==> src/rtl/mem_stage_lsu_pkg.sv <==
// Shared types for the memory-access stage: access sizes and the LSU sequencer states.
package mem_stage_lsu_pkg;

  typedef enum logic [1:0] {
    MSIZE1 = 2'd0,
    MSIZE2 = 2'd1,
    MSIZE4 = 2'd2,
    MSIZE8 = 2'd3
  } msize_t;

  typedef enum logic [1:0] {
    IDLE = 2'd0,
    REQ  = 2'd1,
    WAIT = 2'd2
  } lsu_state_t;

  function automatic logic [3:0] size_bytes(msize_t s);
    return 4'd1 << s;
  endfunction

endpackage

==> src/rtl/mem_stage_lsu_load_align.sv <==
// Combinational load-data aligner: shifts the addressed bytes down to bit 0 and
// sign- or zero-extends them to the register width.
module load_align
  import mem_stage_lsu_pkg::*;
#(
  parameter int DATA_W = 64,
  parameter int XLEN   = 64,
  parameter int OFF_W  = $clog2(DATA_W / 8)
) (
  input  logic [DATA_W-1:0] raw,
  input  logic [OFF_W-1:0]  off,
  input  msize_t            size,
  input  logic              zext,
  output logic [XLEN-1:0]   result
);

  // Narrow buses never carry an 8-byte load, so clamp the sign-bit index.
  localparam int TOP8 = (DATA_W >= 64) ? 63 : DATA_W - 1;

  logic [DATA_W-1:0] sh;
  logic              sign;
  int                nbits;

  always_comb begin
    sh     = raw >> {off, 3'b000};
    nbits  = 8;
    sign   = 1'b0;
    result = '0;
    unique case (size)
      MSIZE1: begin nbits = 8;  sign = sh[7];    end
      MSIZE2: begin nbits = 16; sign = sh[15];   end
      MSIZE4: begin nbits = 32; sign = sh[31];   end
      MSIZE8: begin nbits = 64; sign = sh[TOP8]; end
    endcase
    for (int i = 0; i < XLEN; i++) begin
      result[i] = (i < nbits) ? sh[i] : (sign & ~zext);
    end
  end

endmodule

==> src/rtl/mem_stage_lsu.sv <==
// Memory-access stage: issues one bus request per load/store, holds it until accepted,
// copes with split addr_ok/data_ok handshakes, flags misaligned accesses and aligns loads.
module mem_stage_lsu
  import mem_stage_lsu_pkg::*;
#(
  parameter int ADDR_W = 64,
  parameter int DATA_W = 64,
  parameter int XLEN   = 64
) (
  input  logic                clk,
  input  logic                reset,
  input  logic                in_valid,
  input  logic                in_load,
  input  logic                in_store,
  input  logic [ADDR_W-1:0]   in_addr,
  input  logic [1:0]          in_size,
  input  logic                in_unsigned,
  input  logic [XLEN-1:0]     in_wdata,
  input  logic                flush,
  output logic                dreq_valid,
  output logic [ADDR_W-1:0]   dreq_addr,
  output logic [1:0]          dreq_size,
  output logic [DATA_W/8-1:0] dreq_strobe,
  output logic [DATA_W-1:0]   dreq_data,
  input  logic                dresp_addr_ok,
  input  logic                dresp_data_ok,
  input  logic [DATA_W-1:0]   dresp_data,
  output logic                stall,
  output logic                done,
  output logic [XLEN-1:0]     rdata,
  output logic                misalign
);

  localparam int STRB_W = DATA_W / 8;
  localparam int OFF_W  = $clog2(STRB_W);

  lsu_state_t state, state_nxt;

  logic                memop, bad, go, drop_set;
  logic [OFF_W-1:0]    off;
  logic [3:0]          off4;
  logic [3:0]          nbytes;
  logic [15:0]         mask16;
  logic [STRB_W+15:0]  strb_full;
  logic [STRB_W-1:0]   st_strobe;
  logic [DATA_W-1:0]   wd_ext, st_data;

  logic [OFF_W-1:0]    off_q;
  msize_t              size_q;
  logic                uns_q, load_q, drop_q;
  logic [XLEN-1:0]     aligned;

  // Decode the live instruction: alignment check plus store lane placement.
  always_comb begin
    off    = in_addr[OFF_W-1:0];
    off4   = '0;
    off4[OFF_W-1:0] = off;
    nbytes = size_bytes(msize_t'(in_size));
    memop  = in_valid & (in_load | in_store);
    bad    = (|(off4 & (nbytes - 4'd1))) | ({1'b0, nbytes} > 5'(STRB_W));
    go     = memop & ~bad & ~flush;

    mask16    = (16'd1 << nbytes) - 16'd1;
    strb_full = {{STRB_W{1'b0}}, mask16} << off;
    st_strobe = strb_full[STRB_W-1:0];

    wd_ext = '0;
    wd_ext[XLEN-1:0] = in_wdata;
    st_data = wd_ext << {off, 3'b000};
  end

  // Sequencer next state and handshake outputs; a flushed WAIT keeps stalling until data_ok drains it.
  always_comb begin
    state_nxt = state;
    stall     = 1'b0;
    done      = 1'b0;
    misalign  = 1'b0;
    drop_set  = 1'b0;
    unique case (state)
      IDLE: begin
        misalign = memop & bad & ~flush;
        stall    = go;
        if (go) state_nxt = REQ;
      end
      REQ: begin
        if (dresp_addr_ok && dresp_data_ok) begin
          state_nxt = IDLE;
          done      = ~flush;
        end else if (dresp_addr_ok) begin
          state_nxt = WAIT;
          stall     = 1'b1;
          drop_set  = flush;
        end else if (flush) begin
          state_nxt = IDLE;
        end else begin
          stall = 1'b1;
        end
      end
      WAIT: begin
        if (dresp_data_ok) begin
          state_nxt = IDLE;
          done      = ~drop_q & ~flush;
        end else begin
          stall    = 1'b1;
          drop_set = flush;
        end
      end
      default: state_nxt = IDLE;
    endcase
  end

  always_ff @(posedge clk) begin
    if (reset) begin
      state       <= IDLE;
      dreq_valid  <= 1'b0;
      dreq_addr   <= '0;
      dreq_size   <= '0;
      dreq_strobe <= '0;
      dreq_data   <= '0;
      off_q       <= '0;
      size_q      <= MSIZE1;
      uns_q       <= 1'b0;
      load_q      <= 1'b0;
      drop_q      <= 1'b0;
    end else begin
      state <= state_nxt;
      if (state == IDLE && go) begin
        dreq_valid  <= 1'b1;
        dreq_addr   <= in_addr;
        dreq_size   <= in_size;
        dreq_strobe <= in_store ? st_strobe : '0;
        dreq_data   <= in_store ? st_data : '0;
        off_q       <= off;
        size_q      <= msize_t'(in_size);
        uns_q       <= in_unsigned;
        load_q      <= in_load;
      end else if (state == REQ && (dresp_addr_ok || flush)) begin
        dreq_valid <= 1'b0;
      end
      if (state_nxt == IDLE) drop_q <= 1'b0;
      else if (drop_set)     drop_q <= 1'b1;
    end
  end

  load_align #(.DATA_W(DATA_W), .XLEN(XLEN), .OFF_W(OFF_W)) u_align (
    .raw    (dresp_data),
    .off    (off_q),
    .size   (size_q),
    .zext   (uns_q),
    .result (aligned)
  );

  assign rdata = (done && load_q) ? aligned : '0;

endmodule

==> config.mk <==
export PLATFORM = ihp-sg13g2
export DESIGN_NAME = mem_stage_lsu
export DESIGN_NICKNAME = d
export VERILOG_FILES = /design/src/rtl/mem_stage_lsu_pkg.sv /design/src/rtl/mem_stage_lsu_load_align.sv /design/src/rtl/mem_stage_lsu.sv
export SDC_FILE = /design/constraint.sdc
export NUM_CORES = 1
export LEC_CHECK = 0
export ABC_AREA = 1
export ABC_CLOCK_PERIOD_IN_PS = 2300
export BUFFER_PORTS_ARGS = -buffer_cell sg13g2_buf_2
export CELL_PAD_IN_SITES_DETAIL_PLACEMENT = 0
export CELL_PAD_IN_SITES_GLOBAL_PLACEMENT = 2
export CORE_ASPECT_RATIO = 1.5
export CORE_UTILIZATION = 31
export DETAILED_ROUTE_END_ITERATION = 8
export PLACE_DENSITY_LB_ADDON = 0.1
export SYNTH_ARGS = -nofsm -noshare
export SYNTH_HDL_FRONTEND = slang
export SYNTH_SLANG_ARGS = --single-unit
==> constraint.sdc <==
create_clock -name clk -period 2.3 [get_ports clk]
set_input_delay 0.69 -clock clk [delete_from_list [all_inputs] [get_ports clk]]
set_output_delay 0.69 -clock clk [all_outputs]
set_load 0.01 [all_outputs]
==> impl_metrics.ini, run 1 <==
[layout]
final_layout_size_suffix_gt1_share_pct = 28.5
fraction_of_the_core_area_covered_by_cells_at_the_end_of_the_flow_pct = 46.3
multi_input_area_sq_mm = 0.00918
filler_cell_count = 3819
seq_area_sq_mm = 0.00706
total_nets_final = 2362
antenna_cells_inserted = 0
layout-area-overhead-vs-synth_pct = 46.8
cell_count_final_fillers_out = 2173

[setup_path]
timing.setup.critical_path_class = primary input to primary output
cp_data_arrival_time_ns = 1.73
critPathLaunchType = primary input
critPathMaxFanout = 7
worst-endpoint-required_ns = 1.61
r2r_cells = 10
endpoint_kind = primary output

[clocking]
tritoncts.num_buffers = 49
cts.htree.levels = 5
clk_pin_slew_ns = 0.02
cts_tree = built
clock_latency_ns = 0.30
cts.path.max_buffers = 3
cts.hold.buffers_added = 0
cts_root_buf = buf_16
clock-sinks = 144

[grt]
grt_first_pass_wirelength_um = 94000
grt_max_degree = 17
grt_overflow_total = 0
first_global_vias = 12200
gr-usage-all-layers_pct = 10.9
grt_antenna_before_repair = 0

[synth]
post_synth_inst_count = 1404
yosys_register_bits = 144
yosysSeqAreaShare_pct = 38.2
syn_area_sq_mm = 0.0185
ys_warn_count = 1
synth_cell_type_count = 31
synthesis.area_per_instance_sq_um = 13.2
yosys.area.top_type_share_pct = 38.2
ys_top_cells_by_area = dfrbpq_1 38%, a21oi_1 13%, o21ai_1 11%
yosysTopAreaCell = dfrbpq_1

[timing]
setup_repair_after_global_routing_missed_its_margin = true
finalSetupViolCount = 62
drv_fanout = 1
finClkSkew_ns = 0.00887
final-hold-violation-count = 0
slew_viol_final = 0
max_clock_freq_ghz = 0.413
max_slew.worst_pin.slew_ns = 0.312
setup_total_negative_slack_ns = -5.20
finalWorstPathRequiredPeriod_ns = 2.42
timing.slew.headroom_pct = 87.6
setup_ws_ns = -0.121
min_period_over_period_pct = 105

[drt]
drtPass1Iterations = 5
route.metal3.wl_um = 28300
metal4WireLength_um = 2370
wl_metal2_um = 35900
drt_iter0_markers = 730
route.detailed.vias_per_inst = 5.63
drt_drc_violations_left = 0
drt-total-wl_um = 66600
drt.antenna.violating_nets = 0
drt-wirelength-per-cell_um = 30.6
via_count = 12200

[die]
floorplan.die_area_sq_mm = 0.0782
dieWidth_um = 234
rows = 78
pin_count = 409
die_h_um = 334
core_area_sq_mm = 0.0586
start_util_pct = 31.5
n_tap_cell = 0

[placement]
finalWeightedCongestion = 0.555
io_buffers = 408
hpwl_um = 56400
place_inst = 2083

[flow_run]
drv.max_cap_violation_count = 0

[power_and_ir_drop]
power_per_standard_cell_area_mw_per_mm2 = 332
power.total_w = 0.00900
worst_ir_drop_vdd_uv = 4160
power_switching_w = 0.00184
share_seq_of_total_power_pct = 39.8
power.static_leakage_nw = 2100
internal_power_w = 0.00715
combPwrFrac_pct = 13.4
p_sw_share_pct = 20.5
pwr-share-clk_pct = 46.8

[outcome]
failed_checks = max-fanout violations, negative setup slack
outcome = complete, but fails checks

[worst_hold_path]
min_path_type = register to register
worst_hold_path.num_cells = 2
## path summary, 6_finish.rpt
check            startpoint       endpoint  slack [ns]
min reg2reg   dreq_addr[61]  dreq_addr[61]        0.28
max          dresp_data[31]      rdata[16]       -0.12
min           dreq_addr[61]  dreq_addr[61]        0.28
max reg2reg        state[1]  dreq_addr[45]        0.80
## sequential cells by signal (all words and copies together), names as in the netlist
name,count
state,2
dreq_addr,64
drop_q,1
size_q,2
load_q,1
uns_q,1
dreq_valid,1
dreq_strobe,8
dreq_data,64
## routing by layer
| layer | vias up | GRT usage, % | share of wire (%) |
|---|---|---|---|
| Metal1 | 6260 | - | - |
| Metal2 | 5673 | 28.2 | 54 |
| Metal3 | 294 | 16.4 | 42 |
| Metal4 | 2 | 0.187 | 3.6 |
| Metal5 | - | 0 | 0.0090 |
## cells in the mapped netlist
cell,number
nor3_2,2
inv_1,152
nand4_1,1
inv_8,2
nor2b_1,3
or3_1,1
buf_16,4
buf_8,7
nor3_1,36
buf_2,49
dfrbpq_1,144
a21oi_1,262
nand2_2,1
mux2_1,18
a221oi_1,7
nor2_1,47
tiehi,1
o21ai_1,218
nand2_1,143
a21oi_2,42
nand3_1,69
nor2_2,3
nand2b_1,59
inv_4,3
nand3b_1,6
and3_1,3
buf_4,19
or2_1,1
buf_1,54
a21o_1,16
a22oi_1,31
## logic make-up (layout without fill, tap and decap cells)
kind of cell | after synthesis | after routing | synth area share [%]
AO/OA/AOI/OAI | 576 | 576 | 30.4
buffers and inverters | 290 | 916 | 12.8
flip-flops | 144 | 144 | 38.2
multiplexers | 18 | 18 | 1.77
other | 1 | 144 | 0.0393
AND/OR/NAND/NOR | 375 | 375 | 16.9
## placed cells by master (no fill, tap or decap)
cell,instances
nor2_1,45
mux2_1,18
and3_1,3
buf_1,206
dfrbpq_1,142
nor2b_2,1
nand3b_1,6
dfrbpq_2,2
a21oi_2,60
nor2_2,5
nand2b_1,59
buf_4,14
nand2_2,5
or3_1,1
inv_4,3
nand4_1,1
a221oi_1,7
a22oi_1,31
inv_8,3
a21oi_1,244
inv_1,167
a21o_1,16
nor3_2,3
nor2b_1,2
tiehi,144
nor3_1,35
nand2_1,139
nand3_1,69
buf_16,58
buf_8,19
or2_1,1
buf_2,446
o21ai_1,218
## critical path, stage by stage
cell and delay, ns:
buf_16 0.05, buf_1 0.06, nand2_2 0.05, nand3_1 0.04, nand3_1 0.12, nand2_2 0.08, a21oi_2 0.07, nand2_2 0.04
buf_2 0.07, nand3_1 0.07, buf_4 0.12, buf_16 0.09, a21oi_2 0.07, buf_2 0.10
## area by class of cell
type                    count  area share (%)
clock inverters            16           0.321
flip-flops and latches    144            26.0
clock buffers              49            8.20
inverters                 157            3.35
repair buffers            694            24.4
multi-input cells         969            33.9
tie cells                 144            3.86
## power groups by stage
| stage | sequential [W] | clock [W] | combinational [W] |
|---|---|---|---|
| floorplan | 0.00362 | 0 | 0.000614 |
| global placement | 0.00361 | 0 | 0.00108 |
| detailed placement | 0.00361 | 0 | 0.00108 |
| CTS | 0.00358 | 0.00427 | 0.00117 |
| global route | 0.00359 | 0.00440 | 0.00132 |
| finish | 0.00358 | 0.00421 | 0.00120 |
## per-stage QoR
| step | worst slack [ns] | cell area, sq um | hold WS [ns] |
|---|---|---|---|
| after floorplan | 0.136 | 19500 | 0.291 |
| after global routing | -0.238 | 27100 | 0.297 |
| after detailed placement | -0.195 | 24000 | 0.278 |
| final | -0.121 | 27100 | 0.279 |
| after CTS | -0.102 | 26900 | 0.285 |
| after global placement | -0.171 | 24000 | 0.274 |
## what timing repair did
item | CTS | global route
gates resized for setup | 55 | 26
setup buffers | 29 | 2
hold endpoints to repair | 0 | 0
setup endpoints to repair | 64 | 65
pin swaps | 10 | 8
(Power assumes the default switching activity.)
==> run 2: changes to the inputs <==
- ABC_AREA: 1 -> unset
- CAP_MARGIN: unset -> 5
- CORE_UTILIZATION: 31 -> 32
- PLACE_DENSITY: unset -> 0.93
- PLACE_DENSITY_LB_ADDON: 0.1 -> unset
==> impl_metrics.ini, run 2 <==
[clocking]
cts.path.max_buffers = 3
cts.htree.levels = 5
cts_tree = built
cts.hold.buffers_added = 0
tritoncts.num_buffers = 49
clock_latency_ns = 0.29
cts_root_buf = buf_16
clock-sinks = 144
clk_pin_slew_ns = 0.02

[die]
rows = 76
pin_count = 409
n_tap_cell = 0
floorplan.die_area_sq_mm = 0.0737
start_util_pct = 32.3
core_area_sq_mm = 0.0552
dieWidth_um = 228
die_h_um = 324

[placement]
place_inst = 1771
placedInstanceArea_sq_mm = 0.0234
hpwl_um = 54000
finalWeightedCongestion = 0.621
dp_worst_setup_slack_ns = -0.192
io_buffers = 408

[worst_hold_path]
min_path_type = register to register

[setup_path]
crit_path_max_incr_delay_ns = 0.24
critPathLaunchType = primary input
timing.critical_path.max_delay_family = compound AO/OA/AOI/OAI gates
cp_data_arrival_time_ns = 1.86
timing.critical_path.cells = buf_16 > mux2_1 > mux4_1 > a221oi_1 > a21oi_2 > buf_8 > buf_8 > a21o_1 > buf_2
critPathMaxFanout = 7
timing.setup.critical_path_class = primary input to primary output
timing.critical_path.buf_inv = 4
critical-path-slowest-cell = a221oi_1
endpoint_kind = primary output
critical-path-top-cell-by-count = buf_8
worst-endpoint-required_ns = 1.61

[layout]
antenna_cells_inserted = 0
layout-area-overhead-vs-synth_pct = 49.1
mostFrequentLayoutCell = buf_2
design_area_sq_mm = 0.0266
layout.cells.most_common_list = 439 x buf_2, 214 x nand2_1, 174 x buf_1
cell_count_final_fillers_out = 1847
final_layout_size_suffix_gt1_share_pct = 30.9
top_regs = dreq_addr: 64 flops, dreq_data: 64 flops, dreq_strobe: 8 flops
total_nets_final = 2036

[drt]
metal4WireLength_um = 4160
drtPass1Iterations = 5
route.metal3.wl_um = 25300
wl_metal2_um = 34400
via_count = 11400
drt_iter0_markers = 820
drt.antenna.violating_nets = 0
drt-wirelength-per-cell_um = 34.6
drt-total-wl_um = 63900
route.detailed.vias_per_inst = 6.17
drt_drc_violations_left = 0

[power_and_ir_drop]
worst_ir_drop_vdd_uv = 11200
power.static_leakage_nw = 1980
power_per_standard_cell_area_mw_per_mm2 = 324

[timing]
timing.slew.headroom_pct = 85.3
setup_repair_after_global_routing_missed_its_margin = true
max_clock_freq_ghz = 0.392
slew_viol_final = 0
finClkSkew_ns = 0.00464
setup_ws_ns = -0.248
final-hold-violation-count = 0
finalSetupViolCount = 64
max_slew.worst_pin.slew_ns = 0.369
finalWorstPathRequiredPeriod_ns = 2.55
setup_total_negative_slack_ns = -10.36
min_period_over_period_pct = 111
drv_fanout = 1

[grt]
grt_antenna_before_repair = 0
grt_max_degree = 17
first_global_vias = 11200
grt_first_pass_wirelength_um = 89800
grt_overflow_total = 0
gr-usage-all-layers_pct = 11.1

[synth]
yosys_register_bits = 144
synth_most_common_cell = nand2_1
yosysTopAreaCell = dfrbpq_1
yosysSeqAreaShare_pct = 39.6
synth_cell_type_count = 36
ys_top_cells_by_area = dfrbpq_1 40%, mux2_1 13%, nand2_1 8.7%
synth.top_cells.by_count = 214 x nand2_1, 149 x a21oi_1, 144 x dfrbpq_1
synth_flop_cell = dfrbpq_1
yosys.area.top_type_share_pct = 39.6
post_synth_inst_count = 1105
syn_area_sq_mm = 0.0178
synthesis.area_per_instance_sq_um = 16.1
ys_warn_count = 1

[outcome]
outcome = complete, but fails checks
failed_checks = max-fanout violations, negative setup slack

[flow_run]
drv.max_cap_violation_count = 0
[run 2: cell count changes after synthesis, moves of 47 or more]
cell	previous run	this run
mux2_1	18	124
a21oi_1	262	149
nand3_1	69	22
nand2b_1	59	6
o21ai_1	218	35
nand2_1	143	214
inv_1	152	7
[run 2: power breakdown]
group / internal [W] / switching [W]
clock network: 0.00310 / 0.00110
registers: 0.00347 / 0.0000226
logic: 0.000424 / 0.000486
[run 2: metrics by stage]
step                hold WS [ns]  total power, W  utilization, %
finish                     0.292         0.00860            48.1
global route               0.308         0.00886            48.1
CTS                        0.295         0.00864            47.7
detailed placement         0.289         0.00438            42.5
global placement           0.279         0.00437            42.5
floorplan                  0.284         0.00397               -
[run 2: path summary, 6_finish.rpt]
path,from,to,slack (ns),depth (start not counted)
max,dresp_data[31],rdata[55],-0.25,9
min,dreq_data[8],dreq_data[8],0.29,2
max reg2reg,state[1],dreq_data[45],0.81,9
min reg2reg,dreq_data[8],dreq_data[8],0.29,2
[run 2: layer usage]
layer | up-vias | part of all wire [%] | global-route usage, %
Metal1 | 5449 | - | -
Metal2 | 5438 | 54 | 30.4
Metal3 | 505 | 40 | 15.2
Metal4 | 2 | 6.5 | 0.569
Metal5 | - | 0.0094 | 0
[run 2: final cells by class]
class,instances,area (sq um)
tie cells,144,1050
fillers,3261,28600
repair buffers,645,6130
clock inverters,16,87.1
flip-flops and latches,144,7060
inverters,8,47.2
multi-input cells,841,9970
clock buffers,49,2220
[run 2: cell families (layout without fill, tap and decap cells)]
group	after synthesis	count (layout)	synth area share, %
other	1	144	0.0408
and+or+nand+nor	387	387	17.5
muxes	160	160	20.3
DFF	144	144	39.6
AOI/OAI and AO/OA	292	292	16.7
xor gates and xnor gates	2	2	0.163
buffers and inverters	119	718	5.66
[run 2: timing repair]
item,CTS,global route
setup buffers,11,6
endpoints found under the setup margin,63,64
pin swaps,7,8
resized for setup,76,24
[run 2: worst reg2reg max path, stage delays in order, from the launching register on]
cell and delay, ns:
dfrbpq_1 0.19, nand2b_1 0.10, nor4_2 0.17, buf_1 0.16, and2_1 0.14, buf_8 0.10, buf_1 0.15, buf_1 0.17
nor2_1 0.06, nor3_1 0.11
==> run 3: changes to the inputs <==
- SKIP_CTS_REPAIR_TIMING: unset -> 1
==> impl_metrics.ini, run 3 (synthesized netlist as in run 2, its figures left out) <==
[drt]
drtPass1Iterations = 5
via_count = 11400
drt.antenna.violating_nets = 0
drt_drc_violations_left = 0
route.detailed.vias_per_inst = 6.16
drt-wirelength-per-cell_um = 34.5
drt-total-wl_um = 63600
drt_iter0_markers = 799

[layout]
layout.cells.most_common_list = 440 x buf_2, 213 x nand2_1, 168 x buf_1
design_area_sq_mm = 0.0265
filler_cell_count = 3268
total_nets_final = 2033
layout-area-overhead-vs-synth_pct = 48.9
antenna_cells_inserted = 0
mostFrequentLayoutCell = buf_2
final_layout_size_suffix_gt1_share_pct = 30.9
top_regs = dreq_addr: 64 flops, dreq_data: 64 flops, dreq_strobe: 8 flops

[setup_path]
crit_path_max_incr_delay_ns = 0.23
critPathMaxFanout = 7
timing.setup.critical_path_class = primary input to primary output
critPathLaunchType = primary input
timing.critical_path.buf_inv = 4
critical_path.reg2reg.startpoint = state[1]
critical_path.startpoint = dresp_data[31]
cp_data_arrival_time_ns = 1.85
critical-path-slowest-cell = mux4_1
endpoint_kind = primary output
r2r_cells = 9
setup.reg_to_reg.worst_slack_ns = 0.78
rr_endpoint = dreq_data[45]
timing.critical_path.cells = buf_2 > mux2_1 > mux4_1 > a221oi_1 > a21oi_2 > buf_8 > buf_8 > a21o_1 > buf_2
worst-endpoint-required_ns = 1.61
timing.critical_path.max_delay_family = compound AO/OA/AOI/OAI gates

[grt]
first_global_vias = 11200
grt_overflow_total = 0
grt_max_degree = 17
grt_first_pass_wirelength_um = 89000
gr-usage-all-layers_pct = 11.0
grt_antenna_before_repair = 0

[timing]
setup_repair_after_global_routing_missed_its_margin = true
setup_ws_ns = -0.242
max_clock_freq_ghz = 0.393
drv_fanout = 1
max_slew.worst_pin.slew_ns = 0.347
finalWorstPathRequiredPeriod_ns = 2.54
min_period_over_period_pct = 111
slew_viol_final = 0
finClkSkew_ns = 0.00463
finalSetupViolCount = 59
timing.slew.headroom_pct = 86.2
final-hold-violation-count = 0

[clocking]
cts.htree.levels = 5
clk_pin_slew_ns = 0.02
clock-sinks = 144
tritoncts.num_buffers = 49
clock_latency_ns = 0.29
cts_tree = built
cts_root_buf = buf_16
cts.path.max_buffers = 3

[die]
dieWidth_um = 228
pin_count = 409
n_tap_cell = 0
core_area_sq_mm = 0.0552
rows = 76
die_h_um = 324
floorplan.die_area_sq_mm = 0.0737
start_util_pct = 32.3

[power_and_ir_drop]
power_switching_w = 0.00161
p_sw_share_pct = 18.7
power.static_leakage_nw = 1980
share_seq_of_total_power_pct = 40.6
worst_ir_drop_vdd_uv = 11200
internal_power_w = 0.00700
power_per_standard_cell_area_mw_per_mm2 = 325
combPwrFrac_pct = 10.5
pwr-share-clk_pct = 48.9

[placement]
io_buffers = 408
finalWeightedCongestion = 0.621
dp_worst_setup_slack_ns = -0.192
placedInstanceArea_sq_mm = 0.0234
hpwl_um = 54000

[outcome]
failed_checks = max-fanout violations, negative setup slack
outcome = complete, but fails checks

[worst_hold_path]
min_path_type = register to register
worst_hold_path.num_cells = 2
min_from = dreq_data[15]
timing.hold.worst_endpoint = dreq_data[15]

[flow_run]
drv.max_cap_violation_count = 0
run 3: cell types whose count changed in the layout (fill, tap and decap cells not counted), sizes merged:
cell	before	now
buf	694	691
run 3: worst min-delay path: cells and delay by family, from the launching register on:
family             cells  cell delay (ns)
DFF                    1             0.17
AOI/OAI and AO/OA      1             0.05
and+or+nand+nor        1             0.04
run 3: power groups by stage:
stage | Sequential, W | Clock [W] | Combinational (W)
after floorplan | 0.00352 | 0 | 0.000453
after global placement | 0.00352 | 0 | 0.000852
after detailed placement | 0.00352 | 0 | 0.000859
after CTS | 0.00349 | 0.00426 | 0.000863
after global routing | 0.00350 | 0.00438 | 0.000975
final | 0.00349 | 0.00421 | 0.000907
run 3: worst max path at each step:
stage / endpoint / slack (ns) / cells past startpoint
final: rdata[55] / -0.24 / 9
after floorplan: rdata[36] / 0.01 / 6
after global routing: rdata[55] / -0.25 / 9
after CTS: rdata[2] / -0.25 / 10
after detailed placement: rdata[55] / -0.19 / 9
after global placement: rdata[37] / -0.17 / 8
run 3: layout make-up:
| cell class | count | area (sq um) | area share (%) |
|---|---|---|---|
| Clock buffer | 49 | 2220 | 8.38 |
| Clock inverter | 16 | 87.1 | 0.328 |
| Inverter | 8 | 47.2 | 0.178 |
| Multi-Input combinational cell | 841 | 9960 | 37.5 |
| Sequential cell | 144 | 7060 | 26.6 |
| Tie cell | 144 | 1050 | 3.94 |
| Timing Repair Buffer | 642 | 6110 | 23.0 |
run 3: per-layer routing:
layer   wire (um)  global-route usage [%]  vias to the layer above  share of wire, %
Metal3      25200                    15.3                      471                40
Metal5         35                       0                        -             0.055
Metal4       3770                   0.663                        4               5.9
Metal2      34600                    29.8                     5429                54
Metal1          -                       -                     5446                 -
run 3: metrics by stage:
stage / util, % / setup TNS, ns / hold slack, ns / total power [W] / cells
floorplan: - / 0 / 0.284 / 0.00397 / 1248
global placement: 42.5 / -8.14 / 0.279 / 0.00437 / 1771
detailed placement: 42.5 / -9.10 / 0.289 / 0.00438 / 1771
CTS: 46.7 / -10.34 / 0.295 / 0.00862 / 1836
global route: 48.1 / -11.61 / 0.308 / 0.00885 / 1844
finish: 48.1 / -9.15 / 0.293 / 0.00861 / 1844
